Note: the PDK is modified. The flow below ran on IHP SG13G2 with a modified .lib file, in which the cells' delays, pin capacitances and power were randomly rescaled. The results are therefore not those of the original IHP SG13G2. The other PDK files (.lef, .gds, wire RC) are unchanged.

[src/rtl/trivium_stream.sv]
// Purpose : Trivium keystream generator, BPC rounds per clock, packed into OUT_W-bit words.
// Latency : load -> INIT_ROUNDS/BPC warm-up cycles (busy=1) -> first word OUT_W/BPC advances later.
// Backpr. : valid/ready; cipher stalls and ks_data holds while ks_valid=1 and ks_ready=0.
// Ports   : clk, rst_n (async active-low), load/key/iv (rekey strobe), busy (warm-up),
//           ks_data/ks_valid/ks_ready (keystream word handshake).
module trivium_stream #(
  parameter int BPC         = 8,
  parameter int OUT_W       = 8,
  parameter int INIT_ROUNDS = 1152
) (
  input  logic             clk,
  input  logic             rst_n,
  input  logic             load,
  input  logic [79:0]      key,
  input  logic [79:0]      iv,
  output logic             busy,
  output logic [OUT_W-1:0] ks_data,
  output logic             ks_valid,
  input  logic             ks_ready
);

  localparam int N_CHUNK = OUT_W / BPC;
  localparam int N_INIT  = INIT_ROUNDS / BPC;
  localparam int CHUNK_W = (N_CHUNK > 1) ? $clog2(N_CHUNK) : 1;
  localparam int INIT_W  = (N_INIT > 1) ? $clog2(N_INIT) : 1;
  localparam logic [CHUNK_W-1:0] LAST_CHUNK = CHUNK_W'(N_CHUNK - 1);
  localparam logic [INIT_W-1:0]  LAST_INIT  = INIT_W'(N_INIT - 1);

  generate
    if (!(BPC == 1 || BPC == 2 || BPC == 4 || BPC == 8 ||
          BPC == 16 || BPC == 32 || BPC == 64)) begin : g_bad_bpc
      $error("trivium_stream: BPC must be one of 1,2,4,8,16,32,64");
    end
    if (OUT_W < 1 || OUT_W > 64 || (OUT_W % BPC) != 0) begin : g_bad_out_w
      $error("trivium_stream: OUT_W must be a multiple of BPC and at most 64");
    end
    if (INIT_ROUNDS < 1 || (INIT_ROUNDS % BPC) != 0) begin : g_bad_init
      $error("trivium_stream: INIT_ROUNDS must be a nonzero multiple of BPC");
    end
  endgenerate

  typedef enum logic [1:0] {IDLE, INIT, RUN} state_t;

  // Bit j of s holds Trivium register s(j+1).
  state_t             state;
  logic [287:0]       s;
  logic [287:0]       s_nxt;
  logic [BPC-1:0]     chunk;
  logic [OUT_W-1:0]   acc;
  logic [OUT_W-1:0]   word_nxt;
  logic [CHUNK_W-1:0] chunk_cnt;
  logic [INIT_W-1:0]  init_cnt;
  logic               adv_run;
  logic               word_done;

  function automatic logic [287:0] load_state(input logic [79:0] k, input logic [79:0] v);
    logic [287:0] st;
    st = '0;
    for (int j = 0; j < 80; j++) begin
      st[j]      = k[79-j];
      st[93 + j] = v[79-j];
    end
    st[287:285] = 3'b111;
    return st;
  endfunction

  // BPC unrolled rounds; round r's z lands at chunk bit BPC-1-r so the
  // earliest keystream bit is the chunk MSB.
  logic [287:0] rs;
  logic         t1, t2, t3;
  always_comb begin
    rs    = s;
    chunk = '0;
    t1    = 1'b0;
    t2    = 1'b0;
    t3    = 1'b0;
    for (int r = 0; r < BPC; r++) begin
      t1 = rs[65]  ^ rs[92];
      t2 = rs[161] ^ rs[176];
      t3 = rs[242] ^ rs[287];
      chunk[BPC-1-r] = t1 ^ t2 ^ t3;
      t1 = t1 ^ (rs[90]  & rs[91])  ^ rs[170];
      t2 = t2 ^ (rs[174] & rs[175]) ^ rs[263];
      t3 = t3 ^ (rs[285] & rs[286]) ^ rs[68];
      rs = {rs[286:177], t2, rs[175:93], t1, rs[91:0], t3};
    end
    s_nxt = rs;
  end

  // Older chunks shift toward the MSB; after N_CHUNK advances the stale
  // bits of the previous word have been shifted out entirely.
  assign word_nxt  = (acc << BPC) | OUT_W'(chunk);
  assign adv_run   = (state == RUN) && (!ks_valid || ks_ready);
  assign word_done = (chunk_cnt == LAST_CHUNK);

  always_ff @(posedge clk or negedge rst_n) begin
    if (!rst_n) begin
      state     <= IDLE;
      busy      <= 1'b0;
      s         <= '0;
      acc       <= '0;
      chunk_cnt <= '0;
      init_cnt  <= '0;
      ks_data   <= '0;
      ks_valid  <= 1'b0;
    end else if (load) begin
      // Rekey wins over any pending transfer on this edge.
      state     <= INIT;
      busy      <= 1'b1;
      s         <= load_state(key, iv);
      acc       <= '0;
      chunk_cnt <= '0;
      init_cnt  <= '0;
      ks_valid  <= 1'b0;
    end else begin
      case (state)
        INIT: begin
          s <= s_nxt;
          if (init_cnt == LAST_INIT) begin
            state    <= RUN;
            busy     <= 1'b0;
            init_cnt <= '0;
          end else begin
            init_cnt <= init_cnt + 1'b1;
          end
        end
        RUN: begin
          if (adv_run) begin
            s   <= s_nxt;
            acc <= word_nxt;
            if (word_done) begin
              chunk_cnt <= '0;
              ks_data   <= word_nxt;
              ks_valid  <= 1'b1;
            end else begin
              // Either nothing was pending or the pending word was just taken.
              chunk_cnt <= chunk_cnt + 1'b1;
              ks_valid  <= 1'b0;
            end
          end
        end
        default: begin
        end
      endcase
    end
  end

endmodule

[config.mk]
export PLATFORM = ihp-sg13g2
export DESIGN_NAME = trivium_stream
export DESIGN_NICKNAME = d
export VERILOG_FILES = /design/src/rtl/trivium_stream.sv
export SDC_FILE = /design/constraint.sdc
export NUM_CORES = 1
export LEC_CHECK = 0
export BUFFER_PORTS_ARGS = -buffer_cell sg13g2_buf_2
export CAP_MARGIN = 15
export CORE_MARGIN = 24
export CORE_UTILIZATION = 58
export CTS_CLUSTER_SIZE = 5
export DETAILED_ROUTE_END_ITERATION = 6
export GPL_TIMING_DRIVEN = 1
export LIB_FILES = /design/modified/sg13g2_stdcell_typ_1p20V_25C.lib
export PLACE_DENSITY = 0.87
export SETUP_SLACK_MARGIN = 0.4
export SLEW_MARGIN = 5
export SYNTH_ARGS = -nofsm -noshare
export SYNTH_HDL_FRONTEND = slang
export SYNTH_SLANG_ARGS = --single-unit
[constraint.sdc]
create_clock -name clk -period 1.37 [get_ports clk]
set_input_delay 0.137 -clock clk [delete_from_list [all_inputs] [get_ports clk]]
set_output_delay 0.137 -clock clk [all_outputs]
set_load 0.05 [all_outputs]
[ihp-sg13g2_excerpts/config.mk]
# Excerpt of ihp-sg13g2/config.mk
# A value set with ?= is a default, which the design's own settings replace.
export DONT_USE_CELLS += \
sg13g2_lgcp_1 \
sg13g2_sighold \
sg13g2_slgcp_1 \
sg13g2_dfrbp_2
export IO_PLACER_V ?= Metal2
export IO_PLACER_H ?= Metal3
export CORE_MARGIN ?= 17.5
export PLACE_DENSITY ?= 0.65
export MIN_ROUTING_LAYER    ?= Metal2
export MAX_ROUTING_LAYER    ?= Metal5
[ihp-sg13g2_excerpts/tech.lef]
# Excerpt of ihp-sg13g2/lef/sg13g2_tech.lef
LAYER Metal1
  TYPE ROUTING ;
  DIRECTION HORIZONTAL ;
  PITCH 0.42 ;
  WIDTH 0.16 ;
END Metal1
LAYER Metal2
  TYPE ROUTING ;
  DIRECTION VERTICAL ;
  PITCH 0.48 ;
  WIDTH 0.20 ;
END Metal2
LAYER Metal3
  TYPE ROUTING ;
  DIRECTION HORIZONTAL ;
  PITCH 0.42 ;
  WIDTH 0.20 ;
END Metal3
LAYER Metal4
  TYPE ROUTING ;
  DIRECTION VERTICAL ;
  PITCH 0.48 ;
  WIDTH 0.20 ;
END Metal4
LAYER Metal5
  TYPE ROUTING ;
  DIRECTION HORIZONTAL ;
  PITCH 0.42 ;
  WIDTH 0.20 ;
END Metal5
# Excerpt of ihp-sg13g2/lef/sg13g2_stdcell.lef
SITE CoreSite
  CLASS CORE ;
  SIZE 0.48 BY 3.78 ;
END CoreSite
[ihp-sg13g2_excerpts/setRC.tcl]
# Excerpt of ihp-sg13g2/setRC.tcl
# kohm/um and pF/um, for estimates until the routed wires are extracted.
set_layer_rc -layer Metal2 -resistance 2.53519E-03 -capacitance 1.69121E-04
set_layer_rc -layer Metal3 -resistance 1.54329E-03 -capacitance 1.82832E-04
set_layer_rc -layer Metal4 -resistance 6.31424E-04 -capacitance 1.66454E-04
set_layer_rc -layer Metal5 -resistance 6.84051E-04 -capacitance 8.57431E-05
set_wire_rc -signal -resistance 2.07259E-03 -capacitance 1.73072E-04
set_wire_rc -clock -resistance 2.48603E-03 -capacitance 1.44812E-04
[ihp-sg13g2_excerpts/modified/cells.lib]
/* Modified .lib (not the original IHP SG13G2 values) */
/* An excerpt, not the whole library; the values are the modified ones that the flow read. Cells:
   for some kinds of gate, the type with the most total area after synthesis. Some cells of the
   worst setup path after layout are included. Some of that path's arcs have their delay table, with
   only the index points near the path's slews and loads. Where several tables fit an arc's edges,
   the slowest sets its delay; tables that set no delay on this path are left out. Further tables
   are examples, with their first few index points only. Everything else is left out. */
/* /design/modified/sg13g2_stdcell_typ_1p20V_25C.lib (modified) */
library (sg13g2_stdcell_typ_1p20V_25C) {
  delay_model : table_lookup;
  capacitive_load_unit (1,pf);
  leakage_power_unit : "1pW";
  time_unit : "1ns";
  voltage_unit : "1V";
  input_threshold_pct_fall : 50;
  input_threshold_pct_rise : 50;
  nom_voltage : 1.2;
  output_threshold_pct_fall : 50;
  output_threshold_pct_rise : 50;
  slew_lower_threshold_pct_fall : 20;
  slew_lower_threshold_pct_rise : 20;
  slew_upper_threshold_pct_fall : 80;
  slew_upper_threshold_pct_rise : 80;
  power_lut_template (POWER_7x7ds1) {
    variable_1 : input_transition_time;
    variable_2 : total_output_net_capacitance;
  }
  lu_table_template (TIMING_DELAY_7x7ds1) {
    variable_1 : input_net_transition;
    variable_2 : total_output_net_capacitance;
  }
  power_lut_template (passive_POWER_7x1ds1) {
    variable_1 : input_transition_time;
  }
  cell (sg13g2_a21o_1) {
    area : 12.7008;
    pin (X) {
      direction : "output";
      function : "((A1*A2)+B1)";
      timing () {
        related_pin : "A2";
        timing_sense : positive_unate;
        timing_type : combinational;
        when : "!B1";
        cell_fall (TIMING_DELAY_7x7ds1) {
          index_1 ("0.174, 0.3294");
          index_2 ("0.001, 0.0234, 0.039");
          values ( \
            "0.107487, 0.154047, 0.179537", \
            "0.130207, 0.178899, 0.204681" \
          );
        }
      }
    }
    pin (A1) {
      direction : "input";
      capacitance : 0.00217406;
      rise_capacitance : 0.00216798;
      fall_capacitance : 0.00218015;
    }
    pin (A2) {
      direction : "input";
      capacitance : 0.00224587;
      rise_capacitance : 0.00228111;
      fall_capacitance : 0.00221062;
    }
    pin (B1) {
      direction : "input";
      capacitance : 0.0021053;
      rise_capacitance : 0.00215677;
      fall_capacitance : 0.00205385;
    }
  }
  cell (sg13g2_a221oi_1) {
    area : 14.5152;
    cell_leakage_power : 232.048;
    pin (Y) {
      direction : "output";
      function : "!((A1*A2)+(B1*B2)+C1)";
    }
    pin (A1) {
      direction : "input";
      capacitance : 0.00237324;
      rise_capacitance : 0.002353;
      fall_capacitance : 0.00239348;
    }
    pin (A2) {
      direction : "input";
      capacitance : 0.00240198;
      rise_capacitance : 0.00244061;
      fall_capacitance : 0.00236335;
    }
    pin (B1) {
      direction : "input";
      capacitance : 0.00233962;
      rise_capacitance : 0.00233297;
      fall_capacitance : 0.00234628;
    }
    pin (B2) {
      direction : "input";
      capacitance : 0.00241647;
      rise_capacitance : 0.0024682;
      fall_capacitance : 0.00236475;
    }
    pin (C1) {
      direction : "input";
      capacitance : 0.00228472;
      rise_capacitance : 0.0023467;
      fall_capacitance : 0.00222274;
    }
  }
  cell (sg13g2_and2_1) {
    area : 9.072;
    cell_leakage_power : 188.526;
    pin (X) {
      direction : "output";
      function : "(A*B)";
    }
    pin (A) {
      direction : "input";
      capacitance : 0.00259341;
      rise_capacitance : 0.00259526;
      fall_capacitance : 0.00259155;
    }
    pin (B) {
      direction : "input";
      capacitance : 0.00258684;
      rise_capacitance : 0.00264129;
      fall_capacitance : 0.00253239;
    }
  }
  cell (sg13g2_and4_2) {
    area : 16.3296;
    pin (X) {
      direction : "output";
      function : "(A*B*C*D)";
      timing () {
        related_pin : "C";
        timing_sense : positive_unate;
        timing_type : combinational;
        cell_rise (TIMING_DELAY_7x7ds1) {
          index_1 ("0.0186, 0.0966");
          index_2 ("0.001, 0.0468");
          values ( \
            "0.111589, 0.178711", \
            "0.13131, 0.198927" \
          );
        }
      }
    }
    pin (A) {
      direction : "input";
      capacitance : 0.00242114;
      rise_capacitance : 0.00241225;
      fall_capacitance : 0.00243005;
    }
    pin (B) {
      direction : "input";
      capacitance : 0.00254243;
      rise_capacitance : 0.00258235;
      fall_capacitance : 0.00250252;
    }
    pin (C) {
      direction : "input";
      capacitance : 0.0025402;
      rise_capacitance : 0.00258957;
      fall_capacitance : 0.00249083;
    }
    pin (D) {
      direction : "input";
      capacitance : 0.00254704;
      rise_capacitance : 0.00260601;
      fall_capacitance : 0.00248808;
    }
  }
  cell (sg13g2_buf_1) {
    area : 7.2576;
    pin (X) {
      direction : "output";
      function : "A";
      timing () {
        related_pin : "A";
        timing_sense : positive_unate;
        timing_type : combinational;
        cell_rise (TIMING_DELAY_7x7ds1) {
          index_1 ("0.0186, 0.0966, 0.174");
          index_2 ("0.0234, 0.039");
          values ( \
            "0.0645764, 0.088979", \
            "0.0835677, 0.10801", \
            "0.0956362, 0.120032" \
          );
        }
      }
    }
    pin (A) {
      direction : "input";
      capacitance : 0.00221812;
      rise_capacitance : 0.00224688;
      fall_capacitance : 0.00218937;
    }
  }
  cell (sg13g2_buf_16) {
    area : 45.36;
    cell_leakage_power : 2729.22;
    pin (X) {
      direction : "output";
      function : "A";
    }
    pin (A) {
      direction : "input";
      capacitance : 0.0167089;
      rise_capacitance : 0.0169891;
      fall_capacitance : 0.0164287;
    }
  }
  cell (sg13g2_dfrbpq_1) {
    area : 48.9888;
    cell_leakage_power : 857.667;
    pin (Q) {
      direction : "output";
      function : "IQ";
    }
    pin (CLK) {
      direction : "input";
      capacitance : 0.00243732;
      rise_capacitance : 0.00261303;
      fall_capacitance : 0.00223232;
      internal_power () {
        rise_power (passive_POWER_7x1ds1) {
          index_1 ("0.0186, 0.0966");
          values ( \
            "0.0127038, 0.0122596" \
          );
        }
      }
    }
    pin (D) {
      direction : "input";
      capacitance : 0.00124927;
      rise_capacitance : 0.00124039;
      fall_capacitance : 0.00125815;
    }
    pin (RESET_B) {
      direction : "input";
      capacitance : 0.00447626;
      rise_capacitance : 0.004485;
      fall_capacitance : 0.00446897;
    }
    ff (IQ,IQN) {
      clear : "RESET_B'";
      clocked_on : "CLK";
      next_state : "D";
    }
  }
  cell (sg13g2_dfrbpq_2) {
    area : 50.8032;
    pin (Q) {
      direction : "output";
      function : "IQ";
      timing () {
        related_pin : "CLK";
        timing_sense : non_unate;
        timing_type : rising_edge;
        cell_rise (TIMING_DELAY_7x7ds1) {
          index_1 ("0.0186, 0.0966");
          index_2 ("0.001, 0.0468, 0.078");
          values ( \
            "0.147382, 0.210536, 0.248868", \
            "0.180425, 0.243571, 0.281874" \
          );
        }
      }
    }
    pin (CLK) {
      direction : "input";
      capacitance : 0.00244557;
      rise_capacitance : 0.00262158;
      fall_capacitance : 0.00224022;
    }
    pin (D) {
      direction : "input";
      capacitance : 0.00125249;
      rise_capacitance : 0.00124373;
      fall_capacitance : 0.00126125;
    }
    pin (RESET_B) {
      direction : "input";
      capacitance : 0.00451503;
      rise_capacitance : 0.00452415;
      fall_capacitance : 0.00450744;
    }
    ff (IQ,IQN) {
      clear : "RESET_B'";
      clocked_on : "CLK";
      next_state : "D";
    }
  }
  cell (sg13g2_inv_1) {
    area : 5.4432;
    cell_leakage_power : 113.406;
    pin (Y) {
      direction : "output";
      function : "!(A)";
      timing () {
        related_pin : "A";
        timing_sense : negative_unate;
        timing_type : combinational;
        cell_rise (TIMING_DELAY_7x7ds1) {
          index_1 ("0.0186, 0.0966");
          index_2 ("0.001, 0.0234, 0.039");
          values ( \
            "0.0156292, 0.0645216, 0.0973841", \
            "0.0302734, 0.096808, 0.13098" \
          );
        }
      }
    }
    pin (A) {
      direction : "input";
      capacitance : 0.00243733;
      rise_capacitance : 0.00248132;
      fall_capacitance : 0.00239335;
    }
  }
  cell (sg13g2_mux2_1) {
    area : 18.144;
    cell_leakage_power : 573.97;
    pin (X) {
      direction : "output";
      function : "(!S*A0)+(S*A1)";
      timing () {
        related_pin : "A0";
        timing_sense : positive_unate;
        timing_type : combinational;
        cell_rise (TIMING_DELAY_7x7ds1) {
          index_1 ("0.0186, 0.0966, 0.174");
          index_2 ("0.001, 0.0234");
          values ( \
            "0.043547, 0.0824729", \
            "0.0631221, 0.102231", \
            "0.0764428, 0.116044" \
          );
        }
      }
      internal_power () {
        related_pin : "S";
        rise_power (POWER_7x7ds1) {
          index_1 ("0.0186, 0.0966");
          index_2 ("0.001, 0.0234");
          values ( \
            "0.0112552, 0.0117271", \
            "0.0111419, 0.0115899" \
          );
        }
      }
    }
    pin (A0) {
      direction : "input";
      capacitance : 0.00197419;
      rise_capacitance : 0.00200434;
      fall_capacitance : 0.00194404;
    }
    pin (A1) {
      direction : "input";
      capacitance : 0.00204807;
      rise_capacitance : 0.0020781;
      fall_capacitance : 0.00201805;
    }
    pin (S) {
      direction : "input";
      capacitance : 0.00358572;
      rise_capacitance : 0.00361858;
      fall_capacitance : 0.00355286;
    }
  }
  cell (sg13g2_nand2_1) {
    area : 7.2576;
    cell_leakage_power : 147.055;
    pin (Y) {
      direction : "output";
      function : "!(A*B)";
    }
    pin (A) {
      direction : "input";
      capacitance : 0.00213559;
      rise_capacitance : 0.00216645;
      fall_capacitance : 0.00210472;
    }
    pin (B) {
      direction : "input";
      capacitance : 0.00220381;
      rise_capacitance : 0.00229106;
      fall_capacitance : 0.00211655;
    }
  }
  cell (sg13g2_nand4_1) {
    area : 10.8864;
    pin (Y) {
      direction : "output";
      function : "!(A*B*C*D)";
      timing () {
        related_pin : "C";
        timing_sense : negative_unate;
        timing_type : combinational;
        cell_fall (TIMING_DELAY_7x7ds1) {
          index_1 ("0.0186, 0.0966");
          index_2 ("0.001, 0.0234");
          values ( \
            "0.0791897, 0.257114", \
            "0.10484, 0.287102" \
          );
        }
      }
    }
    pin (A) {
      direction : "input";
      capacitance : 0.00212456;
      rise_capacitance : 0.00214783;
      fall_capacitance : 0.00210129;
    }
    pin (B) {
      direction : "input";
      capacitance : 0.00222765;
      rise_capacitance : 0.00229917;
      fall_capacitance : 0.00215613;
    }
    pin (C) {
      direction : "input";
      capacitance : 0.00224151;
      rise_capacitance : 0.00232243;
      fall_capacitance : 0.00216059;
    }
    pin (D) {
      direction : "input";
      capacitance : 0.00221951;
      rise_capacitance : 0.00230974;
      fall_capacitance : 0.00212929;
    }
  }
  cell (sg13g2_nor2b_1) {
    area : 9.072;
    cell_leakage_power : 225.346;
    pin (Y) {
      direction : "output";
      function : "!(A+!B_N)";
      internal_power () {
        related_pin : "B_N";
        rise_power (POWER_7x7ds1) {
          index_1 ("0.0186, 0.0966");
          index_2 ("0.001, 0.0234");
          values ( \
            "0.007029, 0.00729845", \
            "0.0068685, 0.0072134" \
          );
        }
      }
    }
    pin (A) {
      direction : "input";
      capacitance : 0.00280654;
      rise_capacitance : 0.00287748;
      fall_capacitance : 0.0027356;
    }
    pin (B_N) {
      direction : "input";
      capacitance : 0.00217529;
      rise_capacitance : 0.00220428;
      fall_capacitance : 0.00214631;
    }
  }
  cell (sg13g2_nor2b_2) {
    area : 12.7008;
    pin (Y) {
      direction : "output";
      function : "!(A+!B_N)";
      timing () {
        related_pin : "B_N";
        timing_sense : positive_unate;
        timing_type : combinational;
        cell_rise (TIMING_DELAY_7x7ds1) {
          index_1 ("0.0186, 0.0966, 0.174");
          index_2 ("0.001, 0.0468, 0.078");
          values ( \
            "0.0557757, 0.151927, 0.215684", \
            "0.0827746, 0.17901, 0.242969", \
            "0.100699, 0.197498, 0.261432" \
          );
        }
      }
    }
    pin (A) {
      direction : "input";
      capacitance : 0.00544478;
      rise_capacitance : 0.00559486;
      fall_capacitance : 0.00529472;
    }
    pin (B_N) {
      direction : "input";
      capacitance : 0.00257325;
      rise_capacitance : 0.00261602;
      fall_capacitance : 0.00253048;
    }
  }
  cell (sg13g2_o21ai_1) {
    area : 9.072;
    cell_leakage_power : 192.493;
    pin (Y) {
      direction : "output";
      function : "!((A1+A2)*B1)";
      timing () {
        related_pin : "A1";
        timing_sense : negative_unate;
        timing_type : combinational;
        cell_rise (TIMING_DELAY_7x7ds1) {
          index_1 ("0.0186, 0.0966, 0.174");
          index_2 ("0.001, 0.0234, 0.039");
          values ( \
            "0.0541416, 0.181138, 0.268097", \
            "0.0772321, 0.207386, 0.294574", \
            "0.092246, 0.22985, 0.317357" \
          );
        }
      }
    }
    pin (A1) {
      direction : "input";
      capacitance : 0.00232637;
      rise_capacitance : 0.00239028;
      fall_capacitance : 0.00226245;
    }
    pin (A2) {
      direction : "input";
      capacitance : 0.00230501;
      rise_capacitance : 0.002434;
      fall_capacitance : 0.00217603;
    }
    pin (B1) {
      direction : "input";
      capacitance : 0.00221464;
      rise_capacitance : 0.00227674;
      fall_capacitance : 0.00215255;
    }
  }
  cell (sg13g2_or3_1) {
    area : 12.7008;
    cell_leakage_power : 147.527;
    pin (X) {
      direction : "output";
      function : "(A+B+C)";
      timing () {
        related_pin : "A";
        timing_sense : positive_unate;
        timing_type : combinational;
        cell_rise (TIMING_DELAY_7x7ds1) {
          index_1 ("0.0186, 0.0966, 0.174");
          index_2 ("0.001, 0.0234");
          values ( \
            "0.0529362, 0.108402", \
            "0.0864624, 0.142251", \
            "0.109256, 0.16594" \
          );
        }
      }
    }
    pin (A) {
      direction : "input";
      capacitance : 0.00233481;
      rise_capacitance : 0.00234433;
      fall_capacitance : 0.00232529;
    }
    pin (B) {
      direction : "input";
      capacitance : 0.00227487;
      rise_capacitance : 0.00230794;
      fall_capacitance : 0.00224179;
    }
    pin (C) {
      direction : "input";
      capacitance : 0.00216277;
      rise_capacitance : 0.00224945;
      fall_capacitance : 0.0020761;
    }
  }
  cell (sg13g2_xnor2_1) {
    area : 14.5152;
    cell_leakage_power : 401.22;
    pin (Y) {
      direction : "output";
      function : "!(A^B)";
      timing () {
        related_pin : "A";
        timing_sense : non_unate;
        timing_type : combinational;
        cell_rise (TIMING_DELAY_7x7ds1) {
          index_1 ("0.0186, 0.0966");
          index_2 ("0.001, 0.0234, 0.039");
          values ( \
            "0.0391652, 0.134219, 0.19897", \
            "0.0589952, 0.15738, 0.222393" \
          );
        }
      }
    }
    pin (A) {
      direction : "input";
      capacitance : 0.00579044;
      rise_capacitance : 0.00582463;
      fall_capacitance : 0.00575626;
    }
    pin (B) {
      direction : "input";
      capacitance : 0.00524096;
      rise_capacitance : 0.0052629;
      fall_capacitance : 0.00521902;
    }
  }
}
Results with the modified .lib:
; Use of the excerpt's cells after synthesis
[synth_cells_by_type]
columns = cell, count, total_area_um2
row1 = dfrbpq_1, 307, 15039.6
row2 = mux2_1, 405, 7348.3
row3 = nor2b_1, 141, 1279.2
row4 = buf_16, 24, 1088.6
row5 = xnor2_1, 57, 827.4
row6 = nand2_1, 46, 333.8
row7 = buf_1, 36, 261.3
row8 = a221oi_1, 16, 232.2
row9 = o21ai_1, 21, 190.5
row10 = inv_1, 19, 103.4
row11 = nand4_1, 3, 32.7
row12 = nor2b_2, 2, 25.4
row13 = and2_1, 2, 18.1
row14 = and4_2, 1, 16.3
row15 = a21o_1, 1, 12.7
row16 = or3_1, 1, 12.7
row17 = types not in the excerpt (16), 94, 1126.7
row18 = all cells, 1176, 27949.0

; Worst setup path after layout, arc by arc
; Extracted parasitics: loads include the wires, and delays are computed at the effective capacitance, not at the whole load.
[layout_launch]
kind = register -> register
launch_clock_arrival_ns = 0.2063
[layout_arcs]
columns = cell, pins, edge_in_out, input_wire_delay_ns, in_slew_ns, fanout, output_load_pF, cell_delay_ns, t_out_ns
row1 = dfrbpq_2, CLK to Q, rise to rise, 0.0000, 0.0111, 4, 0.0161, 0.1649, 0.3712
row2 = nor2b_2, B_N to Y, rise to rise, 0.0002, 0.0400, 2, 0.0125, 0.0872, 0.4586
row3 = buf_1, A to X, rise to rise, 0.0001, 0.0516, 6, 0.0325, 0.0864, 0.5450
row4 = and4_2, C to X, rise to rise, 0.0008, 0.0774, 4, 0.0167, 0.1496, 0.6953
row5 = nand4_1, C to Y, rise to fall, 0.0001, 0.0453, 2, 0.0166, 0.2130, 0.9085
row6 = a21o_1, A2 to X, fall to fall, 0.0004, 0.2104, 1, 0.0040, 0.1192, 1.0280
[layout_path_end]
t_arrival_ns = 1.0281
required_ns = 1.4743
slack_ns = 0.4462

Results with the modified .lib:
==> metrics.yaml <==
power:
  ir_drop_mv: 8.165
  internal-power_mw: 27.65
  clkPwrFrac: 0.469
  seqPwrFrac: 0.473
  p_switching_mw: 4.145
  combPwrFrac: 0.059
  switching_share: 0.1304
  static-leakage-power_nw: 1860
  power_density_nw_per_um2: 965.6
  totalPowerFinal_mw: 31.80
synthesis:
  syn_nets: 1340
  synth_top_flop_cell: "dfrbpq_1"
  avgSynthCellArea_um2: 23.77
  synth_cell_type_count: 32
  ys_warn_count: 1
  ys_ff_latch: 307
  seq_area_frac_synth: 0.5381
  syn_inst: 1176
  synth_area_um2: 27950
layout:
  n_antenna_cell: 0
  drive_gt1_frac: 0.1933
  layout.cells.non_filler: 1526
  stdcell_area_um2: 32930
  nNetsFinal: 1689
  final_cell_mix: "405 x mux2_1, 306 x dfrbpq_1, 192 x buf_2"
  final_util: 0.6968
  area_growth_pct: 17.83
  final_common_cell: "mux2_1"
die:
  nWellTaps: 0
  die_y_um: 267.5
  die_w_um: 267.5
  placementRows: 57
  initial_core_util: 0.5913
  design.die.area_um2: 71560
  io_pins: 174
  coreArea_um2: 47260
worst_setup_path:
  crit_required_ns: 1.47
  crit_path_max_fanout: 6
  startpoint_type: "flip-flop"
  r2r_end: "state[0]"
  rrSetupSlack_ns: 0.45
  end_kind: "flip-flop"
  worstPathArrival_ns: 1.03
  crit_type: "reg -> reg"
  r2r_cells: 5
  r2r-start: "state[0]"
timing:
  setup_tns_ns: 0
  final_hold_viol_count: 0
  max_slew_margin: 0.9057
  fmax_ghz: 1.082
  worstMarginPinSlew_ns: 0.2365
  slew_violations: 0
  final.period_utilization: 0.6743
  clock_skew_ns: 0.01778
  setup_viol: 0
  rsz0062_at_grt: "yes"
  fin_crit_ns: 0.9238
  whs_ns: 0.07205
  drv_fanout: 1
  layout_setup_ws_ns: 0.4462
clocking:
  h-tree-depth: 4
  clockBufferDepth: 3
  clk_pin_slew_ns: 0.01
  cts_root_buffer: "buf_8"
  clk_latency_ns: 0.21
  cts_tree: "done"
  cts-buffers-inserted: 79
  clock-sinks: 307
global_routing:
  grt_first_pass_wirelength_mm: 83.22
  antenna_found_initial: 0
  grt_start_max_net_pins: 17
  grt-ovfl-total: 0
  grt_use_total: 0.1003
  first_global_vias: 10840
place:
  dp.cells: 1434
  port-buffer-count: 173
  placed_area_um2: 29090
  dp_slack_ns: 0.3628
  hpwl_mm: 39.89
  gp_congestion: 0.5815
detailed_routing:
  num_vias: 10020
  drc: 0
  detail_route.iter0.violations: 586
  antenna_left: 0
  wl_mm: 55.50
  routed.top_layer: "Metal5"
  dr.pass1.iters: 4
  metal3WireLength_mm: 23.97
  drt-metal2-wl_mm: 29.76
  avgRoutedWirePerCell_um: 36.37
  wl_metal4_mm: 1.758
  via_per_inst: 6.563
job:
  maxCapViolations: 0
run_status:
  violations: "fanout limit"
  status: "finished, violations left"
min_path:
  hold_start: "iv[75]"
  min_path_cells: 3
  min_to: "s[97]"
  hold_class: "in -> reg"
==> final cells by class <==
class                      instances  area [um^2]
timing repair buffer             342         2921
sequential                       307        15040
multi-input combinational        776        11190
fill                            1794        14330
inverter                          19        103.4
clock buffer                      82         3676
==> state kept, by name, summed over array words and instances (netlist names) <==
name,flops
s,288
state,2
ks_data,8
ks_valid,1
init_cnt,8
==> power groups by stage <==
stage	clock [mW]	sequential [mW]	combinational (mW)
4_1_cts	14.9	15.0	1.86
2_1_floorplan	0	15.0	1.18
6_report	14.9	15.0	1.87
5_1_grt	15.3	15.1	2.00
3_3_place_gp	0	15.0	1.77
3_5_place_dp	0	15.1	1.82
==> synth_stat cells (2+ instances only) <==
cell type / count / share of area
mux2_1: 405 / 0.26
dfrbpq_1: 307 / 0.54
nor2b_1: 141 / 0.046
xnor2_1: 57 / 0.030
nand2_1: 46 / 0.012
buf_1: 36 / 0.0093
xor2_1: 27 / 0.014
buf_16: 24 / 0.039
nor2_1: 24 / 0.0062
o21ai_1: 21 / 0.0068
inv_1: 19 / 0.0037
a21oi_1: 16 / 0.0052
a221oi_1: 16 / 0.0083
buf_8: 9 / 0.0076
nand3_1: 4 / 0.0013
buf_2: 3 / 0.00097
nand4_1: 3 / 0.0012
and2_1: 2 / 0.00065
buf_4: 2 / 0.0010
nor2b_2: 2 / 0.00091
==> critical path, cell delays in order (launching register included) <==
cell and delay [ns]:
dfrbpq_2 0.16, nor2b_2 0.09, buf_1 0.09, and4_2 0.15
nand4_1 0.21, a21o_1 0.12
==> worst max path at each step <==
stage,slack [ns],from,end
2_1_floorplan,0.47,state[0],s[10]
3_3_place_gp,0.43,state[0],s[45]
3_5_place_dp,0.36,state[0],s[153]
4_1_cts,0.43,state[0],s[20]
5_1_grt,0.39,state[0],s[23]
6_report,0.45,state[0],state[0]
==> logic make-up after synthesis <==
family | synth area share
mux | 0.2629
flops | 0.5381
simple gates | 0.07245
buf+inv | 0.06161
xor+xnor | 0.04363
compound gates | 0.02129
==> per-layer routing <==
layer,up-vias,global-route usage
Metal5,-,0
Metal4,2,0.002146
Metal3,223,0.1546
Metal2,4776,0.2551
Metal1,5014,-
==> timing repair <==
item                       4_1_cts  5_1_grt
setup endpoints to repair      163      175
pin swaps                        1        3
resized for setup                6       23
hold buffers                     0        0
setup buffers                    4        6
Note: power is estimated with default switching activity, not from simulation.
